$ cat src/rtl/fnv_pkg.sv
// Shared constants, multiply shift table and FSM state type for the FNV-1a 32-bit hash core.
package fnv_pkg;

    localparam logic [31:0] FNV32_PRIME = 32'h01000193;
    localparam logic [31:0] FNV32_BASIS = 32'h811C9DC5;

    localparam int unsigned FNV_TERMS = 6;
    localparam logic [2:0]  FNV_LAST_TERM = 3'd5;

    // The prime is 2^24 + 2^8 + 2^7 + 2^4 + 2^1 + 2^0; one entry per set bit.
    localparam logic [4:0] FNV_SHIFT [0:5] = '{5'd0, 5'd1, 5'd4, 5'd7, 5'd8, 5'd24};

    typedef enum logic {
        IDLE = 1'b0,
        MUL  = 1'b1
    } state_t;

    function automatic logic [4:0] fnv_shift(input logic [2:0] idx);
        if (idx < 3'd6) begin
            return FNV_SHIFT[idx];
        end
        return 5'd0;
    endfunction

endpackage

$ cat src/rtl/fnv_term_adder.sv
// Adds one shifted copy of the multiplicand (one set bit of the FNV prime) to a running sum.
module fnv_term_adder
    import fnv_pkg::*;
(
    input  logic [31:0] acc,
    input  logic [31:0] base,
    input  logic [2:0]  idx,
    output logic [31:0] sum
);

    logic [31:0] term;

    assign term = base << fnv_shift(idx);
    assign sum  = acc + term;

endmodule

$ cat src/rtl/fnv1a_hash_core.sv
// FNV-1a 32-bit hash engine fed by a byte valid/ready stream.
// Define FNV_SERIAL_MUL_EN for a one-term-per-cycle multiplier; otherwise the multiply is single-cycle.
module fnv1a_hash_core
    import fnv_pkg::*;
#(
    parameter int          CNT_W = 16,
    parameter logic [31:0] BASIS = FNV32_BASIS
) (
    input  logic             clk,
    input  logic             rst_n,
    input  logic             clear,
    input  logic             in_valid,
    input  logic [7:0]       in_data,
    output logic             in_ready,
    output logic [31:0]      digest,
    output logic [CNT_W-1:0] byte_count,
    output logic             busy
);

    logic [31:0]      digest_q;
    logic [CNT_W-1:0] count_q;
    logic             accept;

    assign accept     = in_valid & in_ready;
    assign digest     = digest_q;
    assign byte_count = count_q;

`ifdef FNV_SERIAL_MUL_EN

    state_t      state_q, state_d;
    logic [2:0]  term_q;
    logic [31:0] base_q;
    logic [31:0] prod_q;
    logic [31:0] prod_sum;

    fnv_term_adder u_term_adder (
        .acc  (prod_q),
        .base (base_q),
        .idx  (term_q),
        .sum  (prod_sum)
    );

    always_comb begin
        state_d  = state_q;
        in_ready = 1'b0;
        busy     = 1'b0;
        case (state_q)
            IDLE: begin
                in_ready = ~clear;
                if (in_valid && !clear) begin
                    state_d = MUL;
                end
            end
            MUL: begin
                busy = 1'b1;
                if (term_q == FNV_LAST_TERM) begin
                    state_d = IDLE;
                end
            end
            default: state_d = IDLE;
        endcase
        if (clear) begin
            state_d = IDLE;
        end
    end

    always_ff @(posedge clk or negedge rst_n) begin
        if (!rst_n) begin
            state_q  <= IDLE;
            term_q   <= 3'd0;
            base_q   <= 32'h0;
            prod_q   <= 32'h0;
            digest_q <= BASIS;
            count_q  <= '0;
        end else if (clear) begin
            // Any partial product is dropped; the digest restarts from the basis.
            state_q  <= IDLE;
            term_q   <= 3'd0;
            prod_q   <= 32'h0;
            digest_q <= BASIS;
            count_q  <= '0;
        end else begin
            state_q <= state_d;
            if (accept) begin
                base_q  <= digest_q ^ {24'h0, in_data};
                prod_q  <= 32'h0;
                term_q  <= 3'd0;
                count_q <= count_q + 1'b1;
            end else if (state_q == MUL) begin
                prod_q <= prod_sum;
                term_q <= term_q + 3'd1;
                if (term_q == FNV_LAST_TERM) begin
                    digest_q <= prod_sum;
                end
            end
        end
    end

`else

    logic [31:0] mix;
    logic [31:0] chain [0:6];

    assign mix      = digest_q ^ {24'h0, in_data};
    assign chain[0] = 32'h0;
    assign in_ready = ~clear;
    assign busy     = 1'b0;

    for (genvar k = 0; k < 6; k++) begin : g_term
        fnv_term_adder u_term_adder (
            .acc  (chain[k]),
            .base (mix),
            .idx  (3'(k)),
            .sum  (chain[k+1])
        );
    end

    always_ff @(posedge clk or negedge rst_n) begin
        if (!rst_n) begin
            digest_q <= BASIS;
            count_q  <= '0;
        end else if (clear) begin
            digest_q <= BASIS;
            count_q  <= '0;
        end else if (accept) begin
            digest_q <= chain[6];
            count_q  <= count_q + 1'b1;
        end
    end

`endif

endmodule
$ cat config.mk
export PLATFORM = ihp-sg13g2
export DESIGN_NAME = fnv1a_hash_core
export DESIGN_NICKNAME = d
export VERILOG_FILES = /design/src/rtl/fnv_pkg.sv /design/src/rtl/fnv_term_adder.sv /design/src/rtl/fnv1a_hash_core.sv
export SDC_FILE = /design/constraint.sdc
export NUM_CORES = 1
export LEC_CHECK = 0
export ABC_AREA = 1
export BUFFER_PORTS_ARGS = -buffer_cell sg13g2_buf_2
export CORE_ASPECT_RATIO = 0.75
export CORE_UTILIZATION = 60
export CTS_CLUSTER_DIAMETER = 200
export DETAILED_ROUTE_END_ITERATION = 6
export HOLD_SLACK_MARGIN = 0.15
export PLACE_DENSITY = 0.9
export SYNTH_ARGS = -nofsm -noshare
export SYNTH_HDL_FRONTEND = slang
export SYNTH_SLANG_ARGS = --single-unit
$ cat constraint.sdc
create_clock -name clk -period 3.8 [get_ports clk]
set_input_delay 0 -clock clk [delete_from_list [all_inputs] [get_ports clk]]
set_output_delay 0 -clock clk [all_outputs]
set_load 0.01 [all_outputs]
## After elaboration in Yosys (flattened, before gate mapping)

Cells that the tools add are included.

| word-level totals | value |
|---|---|
| flip-flop bits (word level) | 48 |
| input bits | 12 |
| output and inout bits | 50 |
| word-level logic and storage cells | 16 |

| cells by class | value |
|---|---|
| $add $sub $neg | 6 |
| multiplexer cells | 4 |
| bitwise gates (word level) | 3 |
| reductions and logical operators | 1 |

Operators by type and width:

| cell | number |
|---|---|
| adder 32 bit | 5 |
| two-way mux 32 bit | 2 |
| two-way mux 16 bit | 2 |
| XOR 32 x 8 -> 32 bit | 1 |
| adder 16 x 1 -> 16 bit (second input constant) | 1 |
| nonzero test 2 bit | 1 |
| bitwise AND 1 bit | 1 |
| inverter 1 bit | 1 |

## Depth between registers and ports, before layout

Gate-level depths: netlist of the first run.

| depth | value |
|---|---|
| depth after elaboration | 8 |
| depth in mapped cells | 39 |
| gate-level depth less buffers | 39 |

## Cells and area by module

Synthesis of the first run repeated with hierarchy kept, for this count alone.

| unflattened totals | value |
|---|---|
| cell total of the unflattened synthesis | 3253 |
| area, all modules | 30714.2 um^2 |

By module, submodules not included:

| module | instances | cells each | area each (um^2) | seq. area each (um^2) |
|---|---|---|---|---|
| fnv_term_adder (g_term[2].u_term_adder ...) | 4 | 502 | 4477.5 | 0.0 |
| fnv_term_adder (g_term[0].u_term_adder ...) | 2 | 488 | 4339.1 | 0.0 |
| fnv1a_hash_core | 1 | 269 | 4125.9 | 2351.5 |

## Worst setup path before layout of the first run

No wires, ideal clock.

| path | value |
|---|---|
| path type | reg-to-reg |
| start point | reg digest_q[0] (netlist: digest[0]) |
| end point | reg digest_q[31] (netlist: digest[31]) |
| library setup time | 119 ps |
| arrival | 2697 ps |
| data required time | 3681 ps |
| setup slack | 983 ps |
| stages on the path, launching flop included | 37 |
| path buffers | 0 |
| period minus slack after synthesis | 2817 ps |
| path through | dfrbpq_1 xor2_1 nand2_2 nand2_1 xnor2_1 nand2_2 nand2_2 xnor2_1 nand2_2 nand2_2 xnor2_1 o21ai_1 nand3_1 nand2_2 nand3_1 nand2_2 nand3_1 nand2_2 nand2_2 nand2_2 nand2_2 nand2_2 nand3_1 nand2_1 nand2_2 nand2_2 nand2_1 nand2_2 nand2_1 nand2_2 nand2_1 nand2_2 nand2_1 nand2_1 nand2_1 nand3_1 nand2_1 |

| between the ends | value |
|---|---|
| word-level cells in the longest chain between the ends | 8 |

RTL lines:

| item | RTL line | RTL |
|---|---|---|
| from (decl) | fnv1a_hash_core.sv:20 | `logic [31:0] digest_q;` |
| from (signal assigned) | fnv1a_hash_core.sv:126 | `digest_q <= chain[6];` |
| XOR 32 x 8 -> 32 bit (*) | fnv1a_hash_core.sv:104 | `assign mix = digest_q ^ {24'h0, in_data};` |
| adder 32 bit (4 in series) | fnv_term_adder.sv:14 | `assign sum = acc + term;` |
| adder 32 bit (*) | fnv_term_adder.sv:14 |  |
| two-way mux 32 bit (*) | fnv1a_hash_core.sv:125 | `end else if (accept) begin` |
| two-way mux 32 bit (*) | fnv1a_hash_core.sv:122 | `end else if (clear) begin` |

Every way passes the cells marked *; elsewhere a longest branch is shown, timed or not. The select of a mux whose other input is x is not followed.
A chain may end at the register's enable or synchronous reset.

## Worst setup path after layout of the first run

| path | value |
|---|---|
| start point | reg digest_q[1] (netlist: digest[1]) |
| end point | reg digest_q[26] (netlist: digest[26]) |

Same word-level chain as after synthesis.

==> results_tabular.tex, run 1 <==
\begin{tabular}{lr}
\hline
Metric & Value \\
\hline
\multicolumn{2}{l}{\textbf{Final layout}} \\
Layout cell share with drive strength beyond 1 & 12.6\% \\
Most frequent standard cell in the layout excluding fill and tap cells & nand2\_1 \\
Growth of design area from synthesis to finish & 6.58\% \\
ANT cells & 0 \\
Most frequent cells in the layout & nand2\_1 (132), inv\_1 (108), xnor2\_1 (106) \\
Number of nets in the layout & 987 \\
Fill cells & 924 \\
\multicolumn{2}{l}{\textbf{Synthesis}} \\
Synthesized-area fraction occupied by and/or/nand/nor cells & 29.8\% \\
Dominant combinational cell family by area after synthesis & simple AND/OR/NAND/NOR gates \\
Proportion of synthesized chip area in sequential cells & 22.2\% \\
Instance count of the mapped netlist & 904 \\
Synth warnings & 1 \\
Net count after synthesis & 916 \\
Total of flip-flops plus latches after synthesis & 48 \\
Area share of xor/xnor cells in the synthesized design & 25.5\% \\
Mux share of post-synthesis cell area & 0\% \\
Mapped cell area & 10600 um2 \\
Area share of the leading cell type in the synthesized netlist & 22.2\% \\
Share of the synthesized area in compound gates (AO/OA/AOI/OAI) & 13.5\% \\
Average size of a mapped cell & 11.7 um2 \\
Cell accounting for the most synthesized area & dfrbpq\_1 \\
Number of distinct library cells after synthesis & 30 \\
Top cells by area, synth & dfrbpq\_1 (22\%), xnor2\_1 (15\%), xor2\_1 (11\%) \\
\multicolumn{2}{l}{\textbf{STA}} \\
Achievable clock frequency & 0.293 GHz \\
Count of endpoints failing hold in the final timing report & 0 \\
Final Slew Violations & 0 \\
Actual transition at the worst max-transition pin & 0.445 ns \\
Ratio of final minimum period to clock period & 89.7\% \\
Final TNS setup & 0 ns \\
Shortest period the worst path allows & 3.41 ns \\
Max-fanout violation count & 0 \\
Worst setup skew after layout & 0.00649 ns \\
Headroom to the max-slew limit & 82.2\% \\
Final setup violation count & 0 \\
Setup repair after global routing missed its margin & no \\
\multicolumn{2}{l}{\textbf{Drt}} \\
Iter 0 DRT Violations & 335 \\
Routed Metal4 length & 710 um \\
DR pass1 iterations & 5 \\
Drt drc & 0 \\
Average wire length per cell after detail routing & 21.5 um \\
Length of routed Metal3 wiring & 10100 um \\
Remaining antenna violation count after routing & 0 \\
Sum of routed wire length over all layers & 20900 um \\
Vias/cell & 5.70 \\
WL Metal2 & 10100 um \\
Count of vias placed by the detailed router & 5547 \\
\multicolumn{2}{l}{\textbf{Critical path}} \\
Startpoint class of the critical path & flop \\
Cell family contributing the most delay on the critical path & simple AND/OR/NAND/NOR gates \\
Most Frequent Cell on Critical Path & nand2\_2 \\
Critical Path AT & 3.45 ns \\
Crit path largest cell delay & 0.40 ns \\
Setup Crit Path Kind & reg -> reg \\
Highest net fanout along the worst path & 6 \\
Master of the slowest instance on the critical path & xor2\_1 \\
Data required time at the worst endpoint & 3.85 ns \\
Total buffers and inverters traversed by the critical path & 0 \\
Crit. End Element & flop \\
\multicolumn{2}{l}{\textbf{Global route}} \\
Number of global-route vias before repair & 5643 \\
Final global-route overflow total & 0 \\
Global-route wire length before repair & 33400 um \\
GRT Total Usage & 10.1\% \\
Global routing usage on Metal2 & 23.5\% \\
Number of antenna violations at the first check in global routing & 0 \\
Pin count of the biggest net entering global routing & 9 \\
Metal4 track demand over resource in global routing & 0.198\% \\
Global route hottest layer & Metal2 \\
Grt Metal3 use & 17.3\% \\
\multicolumn{2}{l}{\textbf{Place}} \\
Half-perimeter wire length of the detailed placement result & 17200 um \\
Number of input and output port buffers inserted & 60 \\
Routability congestion estimate from global placement & 0.517 \\
\multicolumn{2}{l}{\textbf{Floorplan}} \\
Core outline area & 17300 um2 \\
Number of cell rows & 30 \\
I/O pins & 62 \\
Die Footprint & 28300 um2 \\
Number of tap cells inserted & 0 \\
Overall die width & 188 um \\
Initial cell density of the core & 61.1\% \\
Height of the die & 150 um \\
\multicolumn{2}{l}{\textbf{Hold path}} \\
Path type of the worst min-delay path & in -> reg \\
\multicolumn{2}{l}{\textbf{Clocking}} \\
Number of H-tree levels & 3 \\
Clock latency reported for the late side of the worst-skew pair & 0.18 ns \\
Max Buffers Root-to-Sink & 2 \\
Clock transition at path regs & 0.04 ns \\
Clock tree from TritonCTS & built \\
Clock buffer count from CTS & 9 \\
Root Buffer & buf\_8 \\
Sink count of the clock tree & 48 \\
\multicolumn{2}{l}{\textbf{Status}} \\
Run status & complete, no violations \\
\multicolumn{2}{l}{\textbf{Run}} \\
Maximum Capacitance Violations & 0 \\
\hline
\end{tabular}
tightest hold or removal path, cell delays in order:
cell and delay (ns):
buf_2 0.07, xnor2_1 0.19, o21ai_1 0.09
timing repair:
item | in CTS | in global routing
resized for setup | 0 | 1
endpoints found under the hold margin | 10 | 0
hold buffers | 4 | 0
setup buffers | 0 | 3
setup endpoints to repair | 0 | 2
layout make-up:
cell class                      instances  area, um2  share of cell area, %
Sequential cell                        48       2350                   20.8
Clock buffer                            9        212                   1.88
Multi-Input combinational cell        712       7280                   64.6
Timing Repair Buffer                   93        824                   7.30
Inverter                              110        602                   5.34
Tie cell                                1       7.26                 0.0644
logic make-up after synthesis:
group                     after synthesis
AOI/OAI and AO/OA                     148
xor gates and xnor gates              186
buffers and inverters                 143
DFF                                    48
other                                   1
and+or+nand+nor                       378
routing by layer:
layer   up-vias  part of all wire, %
Metal5        -                0.029
Metal4        2                  3.4
Metal3      137                   48
Metal2     2431                   48
Metal1     2977                    -
Yosys cell counts (all sizes together):
cell type,count
nor2b,31
xnor2,106
o21ai,68
nand3,33
or2,6
nor2,93
nand4,4
and2,7
nand3b,5
nand2b,13
a21o,15
xor2,80
nor3,17
tielo,1
dfrbpq,48
buf,33
and3,2
nand2,167
a21oi,65
inv,110
final timing paths:
path	start	endpoint	slack, ns	cells past startpoint
worst max-delay path	digest[1]	digest[26]	0.39	30
worst min-delay path	in_data[0]	digest[0]	0.20	3
worst max register to register	digest[1]	digest[26]	0.39	30
worst min register to register	byte_count[13]	byte_count[13]	0.31	2
max in group asynchronous	rst_n	digest[14]	2.41	6
min in group asynchronous	rst_n	byte_count[9]	0.37	2
registers in the layout, indices dropped and copies added (netlist names):
register	cells
digest	32
byte_count	16
metrics by stage:
step / cell area [um2] / utilization (%) / hold slack, ns / setup WS [ns] / std cells
2_1_floorplan: 10600 / - / 0.0970 / 0.983 / 904
3_3_place_gp: 11000 / 63.4 / 0.152 / 0.564 / 957
3_5_place_dp: 11000 / 63.4 / 0.151 / 0.451 / 957
4_1_cts: 11300 / 65.0 / 0.164 / 0.439 / 970
5_1_grt: 11300 / 65.2 / 0.195 / 0.0123 / 973
6_report: 11300 / 65.2 / 0.201 / 0.391 / 973
Power of run 1 is left out: the tool's default activity adds up to more than one toggle a clock period on the data nets, which glitch-free logic cannot reach.
==> inputs of run 2 (changes only) <==
- CTS_BUF_LIST: not set -> sg13g2_buf_16
==> run 2 against run 1 <==
Net effect:
- final area grew 1.5%
- clock-buffer cell count is the same
- critical path depth shrank 1
==> results_tabular.tex, run 2 (synthesis gave the netlist of run 1 again) <==
\begin{tabular}{lr}
\hline
Metric & Value \\
\hline
\multicolumn{2}{l}{\textbf{Hold path}} \\
Path type of the worst min-delay path & in -> reg (unchanged) \\
\multicolumn{2}{l}{\textbf{Critical path}} \\
Setup Crit Path Kind & reg -> reg (unchanged) \\
Highest net fanout along the worst path & 8 (was 6) \\
Most Frequent Cell on Critical Path & nand2\_2 (unchanged) \\
Crit path largest cell delay & 0.26 ns (was 0.40 ns) \\
Data required time at the worst endpoint & 3.83 ns (was 3.85 ns) \\
Startpoint class of the critical path & flop (unchanged) \\
Crit. End Element & flop (unchanged) \\
Master of the slowest instance on the critical path & buf\_1 (was xor2\_1) \\
Critical Path AT & 3.44 ns (was 3.45 ns) \\
\multicolumn{2}{l}{\textbf{STA}} \\
Actual transition at the worst max-transition pin & 0.416 ns (was 0.445 ns) \\
Final Slew Violations & 0 (unchanged) \\
Count of endpoints failing hold in the final timing report & 0 (unchanged) \\
Headroom to the max-slew limit & 83.4\% (was 82.2\%) \\
Ratio of final minimum period to clock period & 89.6\% (was 89.7\%) \\
Shortest period the worst path allows & 3.40 ns (was 3.41 ns) \\
Final TNS setup & 0 ns (unchanged) \\
Worst setup skew after layout & 0.00300 ns (was 0.00649 ns) \\
Achievable clock frequency & 0.294 GHz (was 0.293 GHz) \\
Worst hold slack & 0.206 ns (was 0.201 ns) \\
Final setup margin & 0.395 ns (was 0.391 ns) \\
Setup repair after global routing missed its margin & no (unchanged) \\
Final setup violation count & 0 (unchanged) \\
Max-fanout violation count & 0 (unchanged) \\
\multicolumn{2}{l}{\textbf{Floorplan}} \\
Height of the die & 150 um (unchanged) \\
I/O pins & 62 (unchanged) \\
Die Footprint & 28300 um2 (unchanged) \\
Initial cell density of the core & 61.1\% (unchanged) \\
Number of tap cells inserted & 0 (unchanged) \\
Number of cell rows & 30 (unchanged) \\
Core outline area & 17300 um2 (unchanged) \\
Overall die width & 188 um (unchanged) \\
\multicolumn{2}{l}{\textbf{Global route}} \\
Number of global-route vias before repair & 5657 (was 5643) \\
GRT Total Usage & 10.2\% (was 10.1\%) \\
Final global-route overflow total & 0 (unchanged) \\
Global-route wire length before repair & 33900 um (was 33400 um) \\
Number of antenna violations at the first check in global routing & 0 (unchanged) \\
Pin count of the biggest net entering global routing & 9 (unchanged) \\
\multicolumn{2}{l}{\textbf{Drt}} \\
WL Metal2 & 10200 um (was 10100 um) \\
Sum of routed wire length over all layers & 21200 um (was 20900 um) \\
Remaining antenna violation count after routing & 0 (unchanged) \\
Count of vias placed by the detailed router & 5642 (was 5547) \\
Average wire length per cell after detail routing & 21.9 um (was 21.5 um) \\
Routed Metal4 length & 990 um (was 710 um) \\
Iter 0 DRT Violations & 358 (was 335) \\
Drt drc & 0 (unchanged) \\
Vias/cell & 5.81 (was 5.70) \\
Length of routed Metal3 wiring & 10000 um (was 10100 um) \\
DR pass1 iterations & 4 (was 5) \\
\multicolumn{2}{l}{\textbf{Final layout}} \\
Most frequent cells in the layout & nand2\_1 (132), inv\_1 (108), xnor2\_1 (106) (unchanged) \\
Flip-flop count of the largest register, all copies and words added & 32 (unchanged) \\
Fill cells & 908 (was 924) \\
Final Core Density & 66.2\% (was 65.2\%) \\
ANT cells & 0 (unchanged) \\
Number of nets in the layout & 985 (was 987) \\
Growth of design area from synthesis to finish & 8.23\% (was 6.58\%) \\
Most frequent standard cell in the layout excluding fill and tap cells & nand2\_1 (unchanged) \\
Layout cell share with drive strength beyond 1 & 12.8\% (was 12.6\%) \\
\multicolumn{2}{l}{\textbf{Clocking}} \\
Max Buffers Root-to-Sink & 2 (unchanged) \\
Clock latency reported for the late side of the worst-skew pair & 0.16 ns (was 0.18 ns) \\
Number of H-tree levels & 3 (unchanged) \\
Clock tree from TritonCTS & built (unchanged) \\
Clock buffer count from CTS & 9 (unchanged) \\
Root Buffer & buf\_16 (was buf\_8) \\
Sink count of the clock tree & 48 (unchanged) \\
Clock transition at path regs & 0.03 ns (was 0.04 ns) \\
\multicolumn{2}{l}{\textbf{Place}} \\
Number of input and output port buffers inserted & 60 (unchanged) \\
Routability congestion estimate from global placement & 0.517 (unchanged) \\
Minimum setup slack after placement & 0.451 ns (unchanged) \\
Half-perimeter wire length of the detailed placement result & 17200 um (unchanged) \\
\multicolumn{2}{l}{\textbf{Status}} \\
Run status & complete, no violations (unchanged) \\
\multicolumn{2}{l}{\textbf{Run}} \\
Maximum Capacitance Violations & 0 (unchanged) \\
\hline
\end{tabular}
==> run 2: worst paths after layout <==
| check | to | slack (ns) | depth (start not counted) | startpoint |
|---|---|---|---|---|
| min | digest[0] | 0.21 | 3 | in_data[0] |
| max in group asynchronous | digest[14] | 2.39 | 6 | rst_n |
| max reg2reg | digest[26] | 0.40 | 29 | digest[5] |
| min in group asynchronous | byte_count[9] | 0.38 | 2 | rst_n |
| max | digest[26] | 0.40 | 29 | digest[5] |
| min reg2reg | byte_count[15] | 0.31 | 2 | byte_count[15] |
==> run 2: what timing repair did <==
action | CTS | global route
setup buffers | 0 | 2
setup endpoints to repair | 0 | 2
hold buffers | 3 | 0
hold endpoints to repair | 10 | 0
resized for setup | 0 | 1
==> run 2: worst max-delay path, delay by kind of cell (launching register included) <==
kind	cells	cell delay [ns]
XOR/XNOR	4	0.56
AO/OA/AOI/OAI	4	0.46
buffers and inverters	1	0.26
AND/OR/NAND/NOR	20	1.76
flip-flops	1	0.21
==> run 2: layout make-up <==
class / count / area (um2) / area share [%]
Multi-Input combinational cell: 712 / 7280 / 63.6
Sequential cell: 48 / 2350 / 20.5
Clock buffer: 9 / 408 / 3.56
Inverter: 110 / 602 / 5.26
Tie cell: 1 / 7.26 / 0.0634
Timing Repair Buffer: 91 / 802 / 7.00
==> run 2: through the flow <==
stage               instance area (um2)  std cells
floorplan                         10600        904
global placement                  11000        957
detailed placement                11000        957
CTS                               11400        969
global route                      11500        971
finish                            11500        971
==> run 2: routing by layer <==
metal | up-vias | part of all wire, % | track usage (%)
Metal1 | 2976 | - | -
Metal2 | 2483 | 48 | 24.3
Metal3 | 181 | 47 | 17.3
Metal4 | 2 | 4.7 | 0.115
Metal5 | - | 0.080 | 0
Power of run 2 is left out for the same reason.
==> inputs of run 3 (changes only) <==
- BUFFER_PORTS_ARGS: -buffer_cell sg13g2_buf_2 -> not set
- DONT_BUFFER_PORTS: not set -> 1
- PLACE_DENSITY: 0.9 -> 0.86
==> run 3 against run 2 <==
Net effect:
- global-route usage is 0.056 points lower
- clock-buffer cell count did not move
- final area is 4.7% lower
- critical path type unchanged
==> results_tabular.tex, run 3 (synthesis gave the netlist of run 1 again) <==
\begin{tabular}{lr}
\hline
Metric & Value \\
\hline
\multicolumn{2}{l}{\textbf{Clocking}} \\
\# resized after CTS & 0 (unchanged) \\
Clock latency reported for the late side of the worst-skew pair & 0.17 ns (was 0.16 ns) \\
Number of buffers inserted by hold repair at cts & 5 (was 3) \\
Clock tree from TritonCTS & built (unchanged) \\
Number of H-tree levels & 3 (unchanged) \\
Root Buffer & buf\_16 (unchanged) \\
Max Buffers Root-to-Sink & 2 (unchanged) \\
Clock buffer count from CTS & 9 (unchanged) \\
Sink count of the clock tree & 48 (unchanged) \\
Setup bufs post-CTS & 0 (unchanged) \\
Clock transition at path regs & 0.03 ns (about the same) \\
\multicolumn{2}{l}{\textbf{Critical path}} \\
Master of the slowest instance on the critical path & xor2\_1 (was buf\_1) \\
Highest net fanout along the worst path & 6 (was 8) \\
Crit path largest cell delay & 0.39 ns (was 0.26 ns) \\
Setup Crit Path Kind & reg -> reg (unchanged) \\
Crit. End Element & flop (unchanged) \\
Data required time at the worst endpoint & 3.84 ns (was 3.83 ns) \\
Startpoint class of the critical path & flop (unchanged) \\
Most Frequent Cell on Critical Path & nand2\_2 (unchanged) \\
Critical Path AT & 3.44 ns (about the same) \\
\multicolumn{2}{l}{\textbf{Drt}} \\
DR pass1 iterations & 5 (was 4) \\
Iter 0 DRT Violations & 321 (was 358) \\
Count of vias placed by the detailed router & 5364 (was 5642) \\
Drt drc & 0 (unchanged) \\
Average wire length per cell after detail routing & 23.4 um (was 21.9 um) \\
Vias/cell & 5.89 (was 5.81) \\
Sum of routed wire length over all layers & 21300 um (was 21200 um) \\
Remaining antenna violation count after routing & 0 (unchanged) \\
\multicolumn{2}{l}{\textbf{STA}} \\
Final TNS setup & 0 ns (unchanged) \\
Setup repair after global routing missed its margin & no (unchanged) \\
Final Slew Violations & 0 (unchanged) \\
Achievable clock frequency & 0.294 GHz (about the same) \\
Shortest period the worst path allows & 3.40 ns (about the same) \\
Worst setup skew after layout & 0.00189 ns (was 0.00300 ns) \\
Headroom to the max-slew limit & 83.8\% (was 83.4\%) \\
Actual transition at the worst max-transition pin & 0.405 ns (was 0.416 ns) \\
Ratio of final minimum period to clock period & 89.6\% (about the same) \\
Count of endpoints failing hold in the final timing report & 0 (unchanged) \\
Final setup violation count & 0 (unchanged) \\
Final setup margin & 0.395 ns (about the same) \\
Max-fanout violation count & 0 (unchanged) \\
\multicolumn{2}{l}{\textbf{Final layout}} \\
Area taken by flip-flops and latches & 2350 um2 (unchanged) \\
ANT cells & 0 (unchanged) \\
Number of nets in the layout & 924 (was 985) \\
Most frequent standard cell in the layout excluding fill and tap cells & nand2\_1 (unchanged) \\
Most frequent cells in the layout & nand2\_1 (132), inv\_1 (108), xnor2\_1 (106) (unchanged) \\
Layout cell share with drive strength beyond 1 & 6.70\% (was 12.8\%) \\
Growth of design area from synthesis to finish & 3.14\% (was 8.23\%) \\
Multi-input logic area & 7280 um2 (unchanged) \\
Cell Count, Final, Fillers Out & 910 (was 971) \\
Flip-flop count of the largest register, all copies and words added & 32 (unchanged) \\
Fill cells & 942 (was 908) \\
\multicolumn{2}{l}{\textbf{Run}} \\
Maximum Capacitance Violations & 0 (unchanged) \\
\multicolumn{2}{l}{\textbf{Global route}} \\
Pin count of the biggest net entering global routing & 49 (was 9) \\
Global routing usage on Metal2 & 23.6\% (was 24.3\%) \\
Number of global-route vias before repair & 5265 (was 5657) \\
Metal4 track demand over resource in global routing & 0\% (was 0.115\%) \\
Final global-route overflow total & 0 (unchanged) \\
Grt Metal3 use & 17.8\% (was 17.3\%) \\
Global-route wire length before repair & 33000 um (was 33900 um) \\
Number of antenna violations at the first check in global routing & 0 (unchanged) \\
Global route hottest layer & Metal2 (unchanged) \\
GRT Total Usage & 10.2\% (about the same) \\
\multicolumn{2}{l}{\textbf{Place}} \\
Number of input and output port buffers inserted & 0 (was 60) \\
Minimum setup slack after placement & 0.462 ns (was 0.451 ns) \\
Half-perimeter wire length of the detailed placement result & 16900 um (was 17200 um) \\
DP Cell Count & 887 (was 957) \\
Routability congestion estimate from global placement & 0.525 (was 0.517) \\
\multicolumn{2}{l}{\textbf{Floorplan}} \\
Number of tap cells inserted & 0 (unchanged) \\
Initial cell density of the core & 61.1\% (unchanged) \\
Die Footprint & 28300 um2 (unchanged) \\
Number of cell rows & 30 (unchanged) \\
Core outline area & 17300 um2 (unchanged) \\
I/O pins & 62 (unchanged) \\
Height of the die & 150 um (unchanged) \\
Overall die width & 188 um (unchanged) \\
\multicolumn{2}{l}{\textbf{Hold path}} \\
Path type of the worst min-delay path & in -> reg (unchanged) \\
\multicolumn{2}{l}{\textbf{Status}} \\
Run status & complete, no violations (unchanged) \\
\hline
\end{tabular}
-- run 3: cell count changes in the layout (fill, tap and decap cells not counted) --
cell / previous run / this run
dlygate4sd3_1: 3 / 5
buf_2: 63 / 0
-- run 3: area by class of cell --
| type | count | area share [%] |
|---|---|---|
| multi-input combinational | 712 | 66.7 |
| sequential | 48 | 21.5 |
| tie | 1 | 0.0665 |
| timing repair buffer | 30 | 2.41 |
| clock buffer | 9 | 3.74 |
| inverter | 110 | 5.52 |
-- run 3: per-stage QoR --
| stage | cell area, um2 | hold slack, ns | util, % |
|---|---|---|---|
| 2_1_floorplan | 10600 | 0.0970 | - |
| 3_3_place_gp | 10400 | 0.0645 | 59.8 |
| 3_5_place_dp | 10400 | 0.0655 | 59.8 |
| 4_1_cts | 10800 | 0.160 | 62.7 |
| 5_1_grt | 10900 | 0.173 | 63.1 |
| 6_report | 10900 | 0.179 | 63.1 |
-- run 3: per-layer routing --
metal | up-vias | wire [um]
Metal1 | 2864 | -
Metal2 | 2401 | 10400
Metal3 | 99 | 10300
Metal4 | 0 | 598
Metal5 | - | 0
-- run 3: critical path, delay by kind of cell, from the launching register on --
kind            cells  cell delay, ns
compound gates      4            0.43
xor+xnor            2            0.48
flops               1            0.25
simple gates       25            2.12
-- run 3: final timing paths --
path	from	end	slack [ns]	depth (start not counted)
max reg2reg	digest[1]	digest[30]	0.40	31
max in group asynchronous	rst_n	byte_count[3]	2.09	6
min in group asynchronous	rst_n	digest[31]	0.54	2
min	in_data[2]	digest[2]	0.18	3
max	digest[1]	digest[30]	0.40	31
min reg2reg	byte_count[15]	byte_count[15]	0.33	2
Power of run 3 is left out for the same reason.
